<file path="config.mk">
export PLATFORM = ihp-sg13g2
export DESIGN_NAME = memory_responder
export DESIGN_NICKNAME = d
export VERILOG_FILES = /design/src/rtl/memory_responder.sv
export SDC_FILE = /design/constraint.sdc
export NUM_CORES = 2
export LEC_CHECK = 0
export BUFFER_PORTS_ARGS = -buffer_cell sg13g2_buf_2
export CAP_MARGIN = 20
export CORE_MARGIN = 20
export CORE_UTILIZATION = 60
export CTS_CLUSTER_DIAMETER = 40
export DETAILED_ROUTE_END_ITERATION = 7
export PLACE_DENSITY = 0.9
export REMOVE_ABC_BUFFERS = 1
export SLEW_MARGIN = 20
export SYNTH_ARGS = -nofsm -noshare
export SYNTH_HDL_FRONTEND = slang
export SYNTH_SLANG_ARGS = --single-unit
</file>
<file path="constraint.sdc">
create_clock -name clk -period 5.9 [get_ports clk]
set_input_delay 1.18 -clock clk [delete_from_list [all_inputs] [get_ports clk]]
set_output_delay 1.18 -clock clk [all_outputs]
set_load 0.1 [all_outputs]
</file>
<file path="src/rtl/memory_responder.sv">
// Byte-wide program/data memory responder: streaming loader after reset, then
// zero-latency core reads, clocked core writes and one memory-mapped I/O register pair.
module memory_responder #(
    parameter int                   ADDR_BITS = 8,
    parameter int                   DATA_BITS = 8,
    parameter logic [ADDR_BITS-1:0] IO_ADDR   = 8'hFF
) (
    input  logic                 clk,
    input  logic                 reset,
    input  logic                 rd_ram_en,
    input  logic [ADDR_BITS-1:0] rd_ram_addr,
    output logic [DATA_BITS-1:0] rd_ram_data,
    input  logic                 wr_ram_en,
    input  logic [ADDR_BITS-1:0] wr_ram_addr,
    input  logic [DATA_BITS-1:0] wr_ram_data,
    input  logic                 ld_valid,
    output logic                 ld_ready,
    input  logic [DATA_BITS-1:0] ld_data,
    input  logic                 ld_last,
    output logic                 core_reset,
    input  logic [DATA_BITS-1:0] io_in,
    output logic [DATA_BITS-1:0] io_out
);

    typedef enum logic {LOAD = 1'b0, RUN = 1'b1} state_t;

    localparam int DEPTH = 1 << ADDR_BITS;

    state_t                 state_r;
    state_t                 state_next_s;
    logic [ADDR_BITS-1:0]   load_ptr_r;
    logic [DATA_BITS-1:0]   io_out_r;
    logic [DATA_BITS-1:0]   rd_hold_r;
    logic                   core_reset_r;
    logic [DATA_BITS-1:0]   mem_r [DEPTH];

    logic                   ld_ready_s;
    logic                   accept_s;
    logic                   mem_we_s;
    logic [ADDR_BITS-1:0]   mem_waddr_s;
    logic [DATA_BITS-1:0]   mem_wdata_s;
    logic                   io_we_s;
    logic                   rd_active_s;
    logic [DATA_BITS-1:0]   rd_val_s;
    logic [DATA_BITS-1:0]   rd_data_s;

    // Next-state, shared memory write port and read-data selection
    always_comb begin
        state_next_s = state_r;
        accept_s     = 1'b0;
        mem_we_s     = 1'b0;
        mem_waddr_s  = load_ptr_r;
        mem_wdata_s  = ld_data;
        io_we_s      = 1'b0;
        ld_ready_s   = (state_r == LOAD) && !reset;
        rd_active_s  = (state_r == RUN) && rd_ram_en && !reset;

        if (rd_ram_addr == IO_ADDR) begin
            rd_val_s = io_in;
        end else begin
            rd_val_s = mem_r[rd_ram_addr];
        end

        case (state_r)
            LOAD: begin
                if (ld_valid && ld_ready_s) begin
                    accept_s = 1'b1;
                    mem_we_s = 1'b1;
                    // Last marker or the top byte (memory full) ends the load
                    if (ld_last || (&load_ptr_r)) begin
                        state_next_s = RUN;
                    end else begin
                        state_next_s = LOAD;
                    end
                end else begin
                    state_next_s = LOAD;
                end
            end
            RUN: begin
                state_next_s = RUN;
                if (wr_ram_en && !reset) begin
                    mem_waddr_s = wr_ram_addr;
                    mem_wdata_s = wr_ram_data;
                    if (wr_ram_addr == IO_ADDR) begin
                        io_we_s = 1'b1;
                    end else begin
                        mem_we_s = 1'b1;
                    end
                end else begin
                    mem_we_s = 1'b0;
                end
            end
            default: begin
                state_next_s = LOAD;
            end
        endcase

        if (reset) begin
            rd_data_s = '0;
        end else if (rd_active_s) begin
            rd_data_s = rd_val_s;
        end else begin
            rd_data_s = rd_hold_r;
        end
    end

    // Control state, load pointer, I/O register and read hold register
    always_ff @(posedge clk) begin
        if (reset) begin
            state_r      <= LOAD;
            load_ptr_r   <= '0;
            io_out_r     <= '0;
            rd_hold_r    <= '0;
            core_reset_r <= 1'b1;
        end else begin
            state_r      <= state_next_s;
            core_reset_r <= (state_next_s == LOAD);
            if (accept_s) begin
                load_ptr_r <= load_ptr_r + ADDR_BITS'(1);
            end
            if (io_we_s) begin
                io_out_r <= wr_ram_data;
            end
            if (rd_active_s) begin
                rd_hold_r <= rd_val_s;
            end
        end
    end

    // Memory array is deliberately left uncleared by reset
    always_ff @(posedge clk) begin
        if (mem_we_s) begin
            mem_r[mem_waddr_s] <= mem_wdata_s;
        end
    end

    assign ld_ready    = ld_ready_s;
    assign core_reset  = core_reset_r;
    assign io_out      = io_out_r;
    assign rd_ram_data = rd_data_s;

endmodule
</file>
<file path="ihp-sg13g2_excerpts/config.mk">
# Some lines of ihp-sg13g2/config.mk
# The design's config.mk overrides what is set with ?=.
export DONT_USE_CELLS += \
sg13g2_lgcp_1 \
sg13g2_sighold \
sg13g2_slgcp_1 \
sg13g2_dfrbp_2
export IO_PLACER_V ?= Metal2
export IO_PLACER_H ?= Metal3
export MIN_ROUTING_LAYER    ?= Metal2
export MAX_ROUTING_LAYER    ?= Metal5
</file>
<file path="ihp-sg13g2_excerpts/tech.lef">
# Some lines of ihp-sg13g2/lef/sg13g2_tech.lef
LAYER Metal1
  TYPE ROUTING ;
  DIRECTION HORIZONTAL ;
  PITCH 0.42 ;
  WIDTH 0.16 ;
END Metal1
LAYER Metal2
  TYPE ROUTING ;
  DIRECTION VERTICAL ;
  PITCH 0.48 ;
  WIDTH 0.20 ;
END Metal2
LAYER Metal3
  TYPE ROUTING ;
  DIRECTION HORIZONTAL ;
  PITCH 0.42 ;
  WIDTH 0.20 ;
END Metal3
LAYER Metal4
  TYPE ROUTING ;
  DIRECTION VERTICAL ;
  PITCH 0.48 ;
  WIDTH 0.20 ;
END Metal4
LAYER Metal5
  TYPE ROUTING ;
  DIRECTION HORIZONTAL ;
  PITCH 0.42 ;
  WIDTH 0.20 ;
END Metal5
# Some lines of ihp-sg13g2/lef/sg13g2_stdcell.lef
SITE CoreSite
  CLASS CORE ;
  SIZE 0.48 BY 3.78 ;
END CoreSite
</file>
<file path="ihp-sg13g2_excerpts/setRC.tcl">
# Some lines of ihp-sg13g2/setRC.tcl
# kohm/um and pF/um, for estimates until the routed wires are extracted.
set_layer_rc -layer Metal2 -resistance 2.53519E-03 -capacitance 1.69121E-04
set_layer_rc -layer Metal3 -resistance 1.54329E-03 -capacitance 1.82832E-04
set_layer_rc -layer Metal4 -resistance 6.31424E-04 -capacitance 1.66454E-04
set_layer_rc -layer Metal5 -resistance 6.84051E-04 -capacitance 8.57431E-05
set_wire_rc -signal -resistance 2.07259E-03 -capacitance 1.73072E-04
set_wire_rc -clock -resistance 2.48603E-03 -capacitance 1.44812E-04
</file>
<file path="ihp-sg13g2_excerpts/cells.lib">
/* Excerpt of the cell library that the flow read, with its values unchanged. Cells: for some kinds
   of gate, the type with the most total area after synthesis. It also covers part of the worst
   setup path after synthesis. Delay tables are given for some arcs of that path. Of an arc's
   conditions, only those that set its delay on the path are kept. Other cells, attributes and
   tables are omitted. */
/* ihp-sg13g2/lib/sg13g2_stdcell_typ_1p20V_25C.lib */
library (sg13g2_stdcell_typ_1p20V_25C) {
  delay_model : table_lookup;
  capacitive_load_unit (1,pf);
  leakage_power_unit : "1pW";
  time_unit : "1ns";
  voltage_unit : "1V";
  nom_temperature : 25;
  nom_voltage : 1.2;
  operating_conditions (sg13g2_stdcell_typ_1p20V_25C) {
    process : 1;
    temperature : 25;
    voltage : 1.2;
  }
  lu_table_template (TIMING_DELAY_7x7ds1) {
    variable_1 : input_net_transition;
    variable_2 : total_output_net_capacitance;
  }
  cell (sg13g2_buf_4) {
    area : 14.5152;
    pin (X) {
      direction : "output";
      function : "A";
      timing () {
        related_pin : "A";
        timing_sense : positive_unate;
        timing_type : combinational;
        cell_rise (TIMING_DELAY_7x7ds1) {
          index_1 ("0.0186, 0.0966, 0.174, 0.3294, 0.6408, 1.263, 2.5074");
          index_2 ("0.001, 0.0936, 0.156, 0.2592, 0.432, 0.72, 1.2");
          values ( \
            "0.0708627, 0.146472, 0.190494, 0.262318, 0.382614, 0.582578, 0.915767", \
            "0.112562, 0.189354, 0.233147, 0.305124, 0.425221, 0.625319, 0.958699", \
            "0.142069, 0.221334, 0.264958, 0.336668, 0.456993, 0.657009, 0.989728", \
            "0.186016, 0.270647, 0.313167, 0.384914, 0.504516, 0.704125, 1.03711", \
            "0.250398, 0.343617, 0.387176, 0.458528, 0.576566, 0.774763, 1.10751", \
            "0.343592, 0.452729, 0.497676, 0.567669, 0.685707, 0.882699, 1.21466", \
            "0.476174, 0.609273, 0.659483, 0.731131, 0.84833, 1.04444, 1.3752" \
          );
        }
      }
    }
    pin (A) {
      direction : "input";
      capacitance : 0.00370215;
      rise_capacitance : 0.0038592;
      fall_capacitance : 0.00354511;
    }
  }
  cell (sg13g2_buf_8) {
    area : 23.5872;
    cell_leakage_power : 692.69;
    pin (X) {
      direction : "output";
      function : "A";
    }
    pin (A) {
      direction : "input";
      capacitance : 0.00856578;
      rise_capacitance : 0.00870885;
      fall_capacitance : 0.00842272;
    }
  }
  cell (sg13g2_dfrbpq_1) {
    area : 48.9888;
    cell_leakage_power : 510.516;
    pin (Q) {
      direction : "output";
      function : "IQ";
    }
    pin (CLK) {
      direction : "input";
      capacitance : 0.00276968;
      rise_capacitance : 0.00296935;
      fall_capacitance : 0.00253673;
    }
    pin (D) {
      direction : "input";
      capacitance : 0.00141962;
      rise_capacitance : 0.00140953;
      fall_capacitance : 0.00142972;
    }
    pin (RESET_B) {
      direction : "input";
      capacitance : 0.00508666;
      rise_capacitance : 0.00509659;
      fall_capacitance : 0.00507838;
    }
    ff (IQ,IQN) {
      clear : "RESET_B'";
      clocked_on : "CLK";
      next_state : "D";
    }
  }
  cell (sg13g2_mux2_1) {
    area : 18.144;
    cell_leakage_power : 246.339;
    pin (X) {
      direction : "output";
      function : "(!S*A0)+(S*A1)";
      timing () {
        related_pin : "A1";
        timing_sense : positive_unate;
        timing_type : combinational;
        cell_fall (TIMING_DELAY_7x7ds1) {
          index_1 ("0.0186, 0.0966, 0.174, 0.3294, 0.6408, 1.263, 2.5074");
          index_2 ("0.001, 0.0234, 0.039, 0.0648, 0.108, 0.18, 0.3");
          values ( \
            "0.0969935, 0.171768, 0.209285, 0.267736, 0.364094, 0.52397, 0.790293", \
            "0.128675, 0.204437, 0.242149, 0.300674, 0.397011, 0.557194, 0.823168", \
            "0.152699, 0.230586, 0.268573, 0.327502, 0.423945, 0.58401, 0.850178", \
            "0.188545, 0.271794, 0.310339, 0.370033, 0.467021, 0.627078, 0.893433", \
            "0.239042, 0.332715, 0.372456, 0.432614, 0.529993, 0.690466, 0.957403", \
            "0.306832, 0.41617, 0.459313, 0.521213, 0.618894, 0.779639, 1.04617", \
            "0.400154, 0.532625, 0.581955, 0.649399, 0.748703, 0.910653, 1.17651" \
          );
        }
      }
    }
    pin (A0) {
      direction : "input";
      capacitance : 0.00278055;
      rise_capacitance : 0.00282301;
      fall_capacitance : 0.00273808;
    }
    pin (A1) {
      direction : "input";
      capacitance : 0.00288461;
      rise_capacitance : 0.0029269;
      fall_capacitance : 0.00284232;
    }
    pin (S) {
      direction : "input";
      capacitance : 0.00505031;
      rise_capacitance : 0.00509659;
      fall_capacitance : 0.00500403;
    }
  }
  cell (sg13g2_o21ai_1) {
    area : 9.072;
    pin (Y) {
      direction : "output";
      function : "!((A1+A2)*B1)";
      timing () {
        related_pin : "B1";
        timing_sense : negative_unate;
        timing_type : combinational;
        when : "(!A1 * A2)";
        cell_fall (TIMING_DELAY_7x7ds1) {
          index_1 ("0.0186, 0.0966, 0.174, 0.3294, 0.6408, 1.263, 2.5074");
          index_2 ("0.001, 0.0234, 0.039, 0.0648, 0.108, 0.18, 0.3");
          values ( \
            "0.0305325, 0.125421, 0.189685, 0.295857, 0.473533, 0.769475, 1.2627", \
            "0.0513187, 0.164905, 0.230136, 0.336448, 0.514298, 0.81075, 1.30396", \
            "0.0623565, 0.198658, 0.268314, 0.376429, 0.554242, 0.850408, 1.34397", \
            "0.0764785, 0.250706, 0.332275, 0.450627, 0.633447, 0.929889, 1.42266", \
            "0.0946925, 0.325776, 0.429484, 0.57201, 0.778373, 1.08925, 1.58432", \
            "0.116567, 0.429012, 0.565673, 0.750947, 1.00547, 1.36629, 1.89842", \
            "0.139551, 0.558188, 0.747135, 0.995308, 1.33004, 1.78661, 2.42144" \
          );
        }
      }
    }
    pin (A1) {
      direction : "input";
      capacitance : 0.00337155;
      rise_capacitance : 0.00346418;
      fall_capacitance : 0.00327892;
    }
    pin (A2) {
      direction : "input";
      capacitance : 0.0033406;
      rise_capacitance : 0.00352754;
      fall_capacitance : 0.00315366;
    }
    pin (B1) {
      direction : "input";
      capacitance : 0.00320963;
      rise_capacitance : 0.00329962;
      fall_capacitance : 0.00311964;
    }
  }
}
</file>
Use of the excerpt's cells after synthesis
Instances and area: dfrbpq_1 (number 2074, area 101602.8 um2); mux2_1 (number 2162, area 39227.3 um2); buf_8 (number 375, area 8845.2 um2); buf_4 (number 133, area 1930.5 um2); o21ai_1 (number 89, area 807.4 um2); other types (37) (number 1833, area 32336.8 um2); total (number 6666, area 184750.0 um2).

Worst setup path after synthesis, arc by arc
No wires, ideal clock.

Kind: input -> output. Input arrival: 1.1800 ns.

Arcs: buf_8 (pins A to X, edges rise to rise, input slew 0.0000 ns, load 0.0548 pF, cell delay 0.0678 ns, arrival at the output 1.2478 ns); buf_8 (pins A to X, edges rise to rise, input slew 0.0397 ns, load 0.0621 pF, cell delay 0.0901 ns, arrival at the output 1.3379 ns); buf_8 (pins A to X, edges rise to rise, input slew 0.0447 ns, load 0.0765 pF, cell delay 0.0982 ns, arrival at the output 1.4361 ns); buf_4 (pins A to X, edges rise to rise, input slew 0.0518 ns, load 0.0983 pF, cell delay 0.1680 ns, arrival at the output 1.6041 ns); mux4_1 (pins S0 to X, edges rise to fall, input slew 0.1119 ns, load 0.0028 pF, cell delay 0.2460 ns, arrival at the output 1.8502 ns); mux2_1 (pins A1 to X, edges fall to fall, input slew 0.0385 ns, load 0.0030 pF, cell delay 0.1116 ns, arrival at the output 1.9618 ns); a221oi_1 (pins A2 to Y, edges fall to rise, input slew 0.0355 ns, load 0.0033 pF, cell delay 0.1457 ns, arrival at the output 2.1075 ns); o21ai_1 (pins B1 to Y, edges rise to fall, input slew 0.1143 ns, load 0.0031 pF, cell delay 0.0651 ns, arrival at the output 2.1726 ns); a22oi_1 (pins A1 to Y, edges fall to rise, input slew 0.0480 ns, load 0.0029 pF, cell delay 0.0760 ns, arrival at the output 2.2486 ns); nand4_1 (pins A to Y, edges rise to fall, input slew 0.0674 ns, load 0.1014 pF, cell delay 0.8698 ns, arrival at the output 3.1183 ns).

Arrival: 3.1183 ns. Required time: 4.7200 ns. Path slack: 1.6017 ns.

==> results.txt <==
----------------------------------------------------
[Drt]
  1st-pass router iterations ... 5
  Detailed-route DRC error count ... 0
  Number of nets with antenna violations after detailed routing ... 0
  Number of DRC violations after detailed-routing iteration 0 ... 7,331
  Routed wl Metal4 ... 51,200 um
  Wire length after detailed routing ... approximately 460,000 um
  Average vias per placed instance ... 7.304
  DR vias ... between 60,000 and 70,000
  Post-DR wirelength/cell ... 48.79 um
  Metal3 routed wirelength ... 182,400 um
  WL Metal2 ... 223,900 um

[GRT]
  Via count of the first global-routing pass ... 68,680
  Pin count of the biggest net entering global routing ... 17
  Leftover overflow at the end of global routing ... 0
  Overall track demand over capacity in global routing ... 0.1617
  First-pass GRT wire length ... 643,700 um
  Antenna violations before repair ... 4

[Clocking]
  Number of setup buffers added after CTS ... 0
  Total clock buffers created by CTS ... 450
  Clock sink count ... 2,074
  Clock tree from TritonCTS ... built
  H-tree level count ... 6
  Clock transition at the registers of the reported paths ... approximately 0.020 ns
  Clk buf depth ... 4
  Clock root buffer ... buf_16
  Skew-Pair Late Insertion Delay ... 0.47 ns
  CTS-repair resized insts ... 0
  Number of buffers added to fix hold violations after cts ... 0

[STA]
  Unrepaired setup endpoints after global routing ... false
  Setup violation total in the final timing report ... 0
  Setup total negative slack ... 0 ns
  Max-slew violation count ... 0
  Worst slew slack as a fraction of its limit ... 0.6518
  Final hold violation count ... 0
  Final worst clock skew ... 0.01618 ns
  Tightest Pin Transition ... 0.8730 ns
  Share of the clock period used by the worst path after layout ... 0.9355
  Final critical delay including setup and external delays ... approximately 5.5 ns
  FMAX ... about 0.18 GHz
  Max-fanout violation count ... 2

[Setup path]
  Kind of start point of the critical path ... input pin
  Most prevalent standard cell on the critical path ... buf_1
  Highest net fanout along the worst path ... 8
  Signal arrival time at the worst endpoint ... 4.34 ns
  Setup slack, reg-to-reg ... between 2 and 2.5 ns
  Crit end category ... primary output
  R2r worst-path depth ... 14
  Worst path cell trace ... buf_2 -> buf_1 -> buf_2 -> buf_1 -> buf_1 -> mux4_1 -> and2_1 -> a21oi_1 -> mux2_1 -> o21ai_1 -> a22oi_1 -> nand4_1 -> buf_16
  Critical register-to-register path endpoint ... mem_r[60][7]
  CP max stage delay ... 0.52 ns
  Category of the critical setup timing path ... in -> out
  Required time of the worst setup path ... 4.72 ns
  Critical Path Slowest Stage Cell ... nand4_1
  FF-to-FF Start ... state_r

[Floorplanning]
  Die outline area ... 353,900 sq um
  Number of placement rows ... 146
  Effective utilization at floorplan ... 0.6038
  Placeable Area ... 306,000 sq um
  # Taps ... 0
  Vertical die dimension ... 594.9 um
  Die span in x ... slightly below 600 um
  Count of boundary I/O pins ... 64

[Logic synthesis]
  Mean instance size in the synthesized netlist ... 27.72 sq um
  Post-Synthesis Cells ... 6,666
  Register bit total from synthesis ... approximately 2,100
  Main combinational cell family by area after synthesis ... multiplexers
  Portion of the post-synthesis area used by sequential elements ... 0.5499
  Area share of the leading cell type in the synthesized netlist ... 0.5499
  Area fraction in compound gates after synthesis ... 0.01602
  Share of the synthesized netlist area taken by xor and xnor gates ... 0.0006285
  Post-synth top area cell ... dfrbpq_1
  Distinct cell type count after synthesis ... 42
  Most area-consuming cells after synthesis ... dfrbpq_1 (55%), mux2_1 (21%), mux4_1 (10%)
  Share of cell area taken by muxes after synthesis ... 0.3171
  Yosys Warn Count ... 1
  Predominant post-synthesis flop cell ... dfrbpq_1
  Post-synthesis instance area ... ~180,000 sq um
  Simple logic cell fraction of the synthesized area ... 0.03970

[Place]
  Post-detail-place hpwl ... 295,400 um
  Placer Congestion ... 0.5230
  Number of buffer cells added on primary ports ... 63

[Final layout]
  Post-layout util ... 0.7104
  Nets@finish ... 9,199
  Signed area change from the synthesized netlist to the final layout ... 17.65%
  Fraction of layout instances using a drive strength above 1 ... 0.1115

[Min path]
  Count of cells along the worst hold path ... 2
  Path type of the worst min-delay path ... reg -> reg
  End point of the most critical hold path ... io_out[5]
  Start point of the worst hold path ... io_out[5]

[Power and ir drop]
  Fraction of power consumed by the clock network ... 0.475
  Highest ir drop seen on vdd ... ~6.4 mV
  Switch Pwr ... 6.671 mW
  Net Sw Frac ... 0.1686
  Leakage power total ... between 7000 and 8000 nW
  Cell internal pwr ... around 33 mW
  Combinational share of power ... 0.037
  Sequential power share ... 0.488
  P per Cell Area ... between 150 and 200 nW/um^2

[Run status]
  Violations in the final reports ... max-fanout violations
  Outcome ... finished, violations left

[Job]
  Max-cap check violation count ... 0

----------------------------------------------------
## synth_stat cells, types with 11 or more instances
cell,n
mux2_1,2162
nand3_1,55
nor3_1,24
nand4_1,35
nor2b_2,11
buf_1,161
buf_2,130
or2_2,113
a221oi_1,38
nand2_1,200
buf_4,133
nor4_1,11
nand2_2,51
buf_16,19
a21o_1,12
dfrbpq_1,2074
a22oi_1,81
inv_1,20
buf_8,375
or2_1,11
nand2b_2,17
nand2b_1,87
and2_1,26
nor2_1,86
mux4_1,508
nor2b_1,26
a21oi_1,58
o21ai_1,89
## worst max-delay path by stage
stage,to,slack (ns),startpoint
floorplan,mem_r[0][0],0.54,reset
global placement,rd_ram_data[0],0.58,rd_ram_addr[0]
detailed placement,rd_ram_data[0],0.57,rd_ram_addr[0]
CTS,rd_ram_data[0],0.38,rd_ram_addr[0]
global route,rd_ram_data[0],0.32,rd_ram_addr[0]
finish,rd_ram_data[1],0.38,rd_ram_addr[0]
## per-layer routing
metal   part of all wire  global-route usage
Metal2              0.49              0.3980
Metal3              0.40              0.2311
Metal4              0.11             0.03420
Metal5            0.0069            0.002270
## placed cells by master, fill, tap and decap left out, types with 81 or more instances in the layout
cell type and n:
mux2_1 2162, dfrbpq_1 2074, tiehi 2074, buf_1 618
mux4_1 508, buf_16 494, nand2_1 200, buf_2 140
or2_2 113, o21ai_1 89, nand2b_1 87, nor2_1 86
a22oi_1 81
## cell families (layout without fill, tap and decap cells)
family | after synthesis | after routing
other | 1 | 2077
multiplexers | 2670 | 2670
AO/OA/AOI/OAI | 281 | 281
flip-flops | 2074 | 2074
buffers and inverters | 841 | 1540
AND/OR/NAND/NOR | 791 | 791
XOR/XNOR | 8 | 8
## metrics by stage
stage	total power [mW]	setup slack, ns	hold WS (ns)	instances	area, sq um
2_1_floorplan	20.19	0.5424	0.2970	7921	185800
3_3_place_gp	20.76	0.5771	0.2955	8701	192200
3_5_place_dp	20.79	0.5658	0.3002	8701	192200
4_1_cts	39.25	0.3816	0.3058	9438	217400
5_1_grt	40.02	0.3207	0.3214	9441	217400
6_report	39.58	0.3806	0.3062	9441	217400
## sequential cells by signal, summed over array words and instances (netlist names)
name and count:
io_out 8, core_reset 1, state_r 1, load_ptr_r 8, rd_hold_r 8, mem_r 2048
## cell type report
type                            count  area [sq um]
Antenna cell                        3         16.33
Clock buffer                      561         23840
Clock inverter                    176          1359
Fill cell                       10410         88590
Inverter                           23         161.5
Multi-Input combinational cell   3750         69000
Sequential cell                  2074        101600
Tie cell                         2074         15050
Timing Repair Buffer              780          6345
## power groups by stage
stage / combinational (mW) / sequential [mW] / clock, mW
6_report: 1.48 / 19.3 / 18.8
5_1_grt: 1.54 / 19.3 / 19.2
4_1_cts: 1.38 / 19.3 / 18.6
3_5_place_dp: 1.34 / 19.4 / 0
3_3_place_gp: 1.32 / 19.4 / 0
2_1_floorplan: 0.761 / 19.4 / 0
## worst max-delay path: cells and delay by family
family | cells | cell delay [ns]
buffers and inverters | 6 | 1.50
AOI/OAI and AO/OA | 3 | 0.64
and+or+nand+nor | 2 | 0.61
muxes | 2 | 0.38
Power figures use the tool's default switching activity.
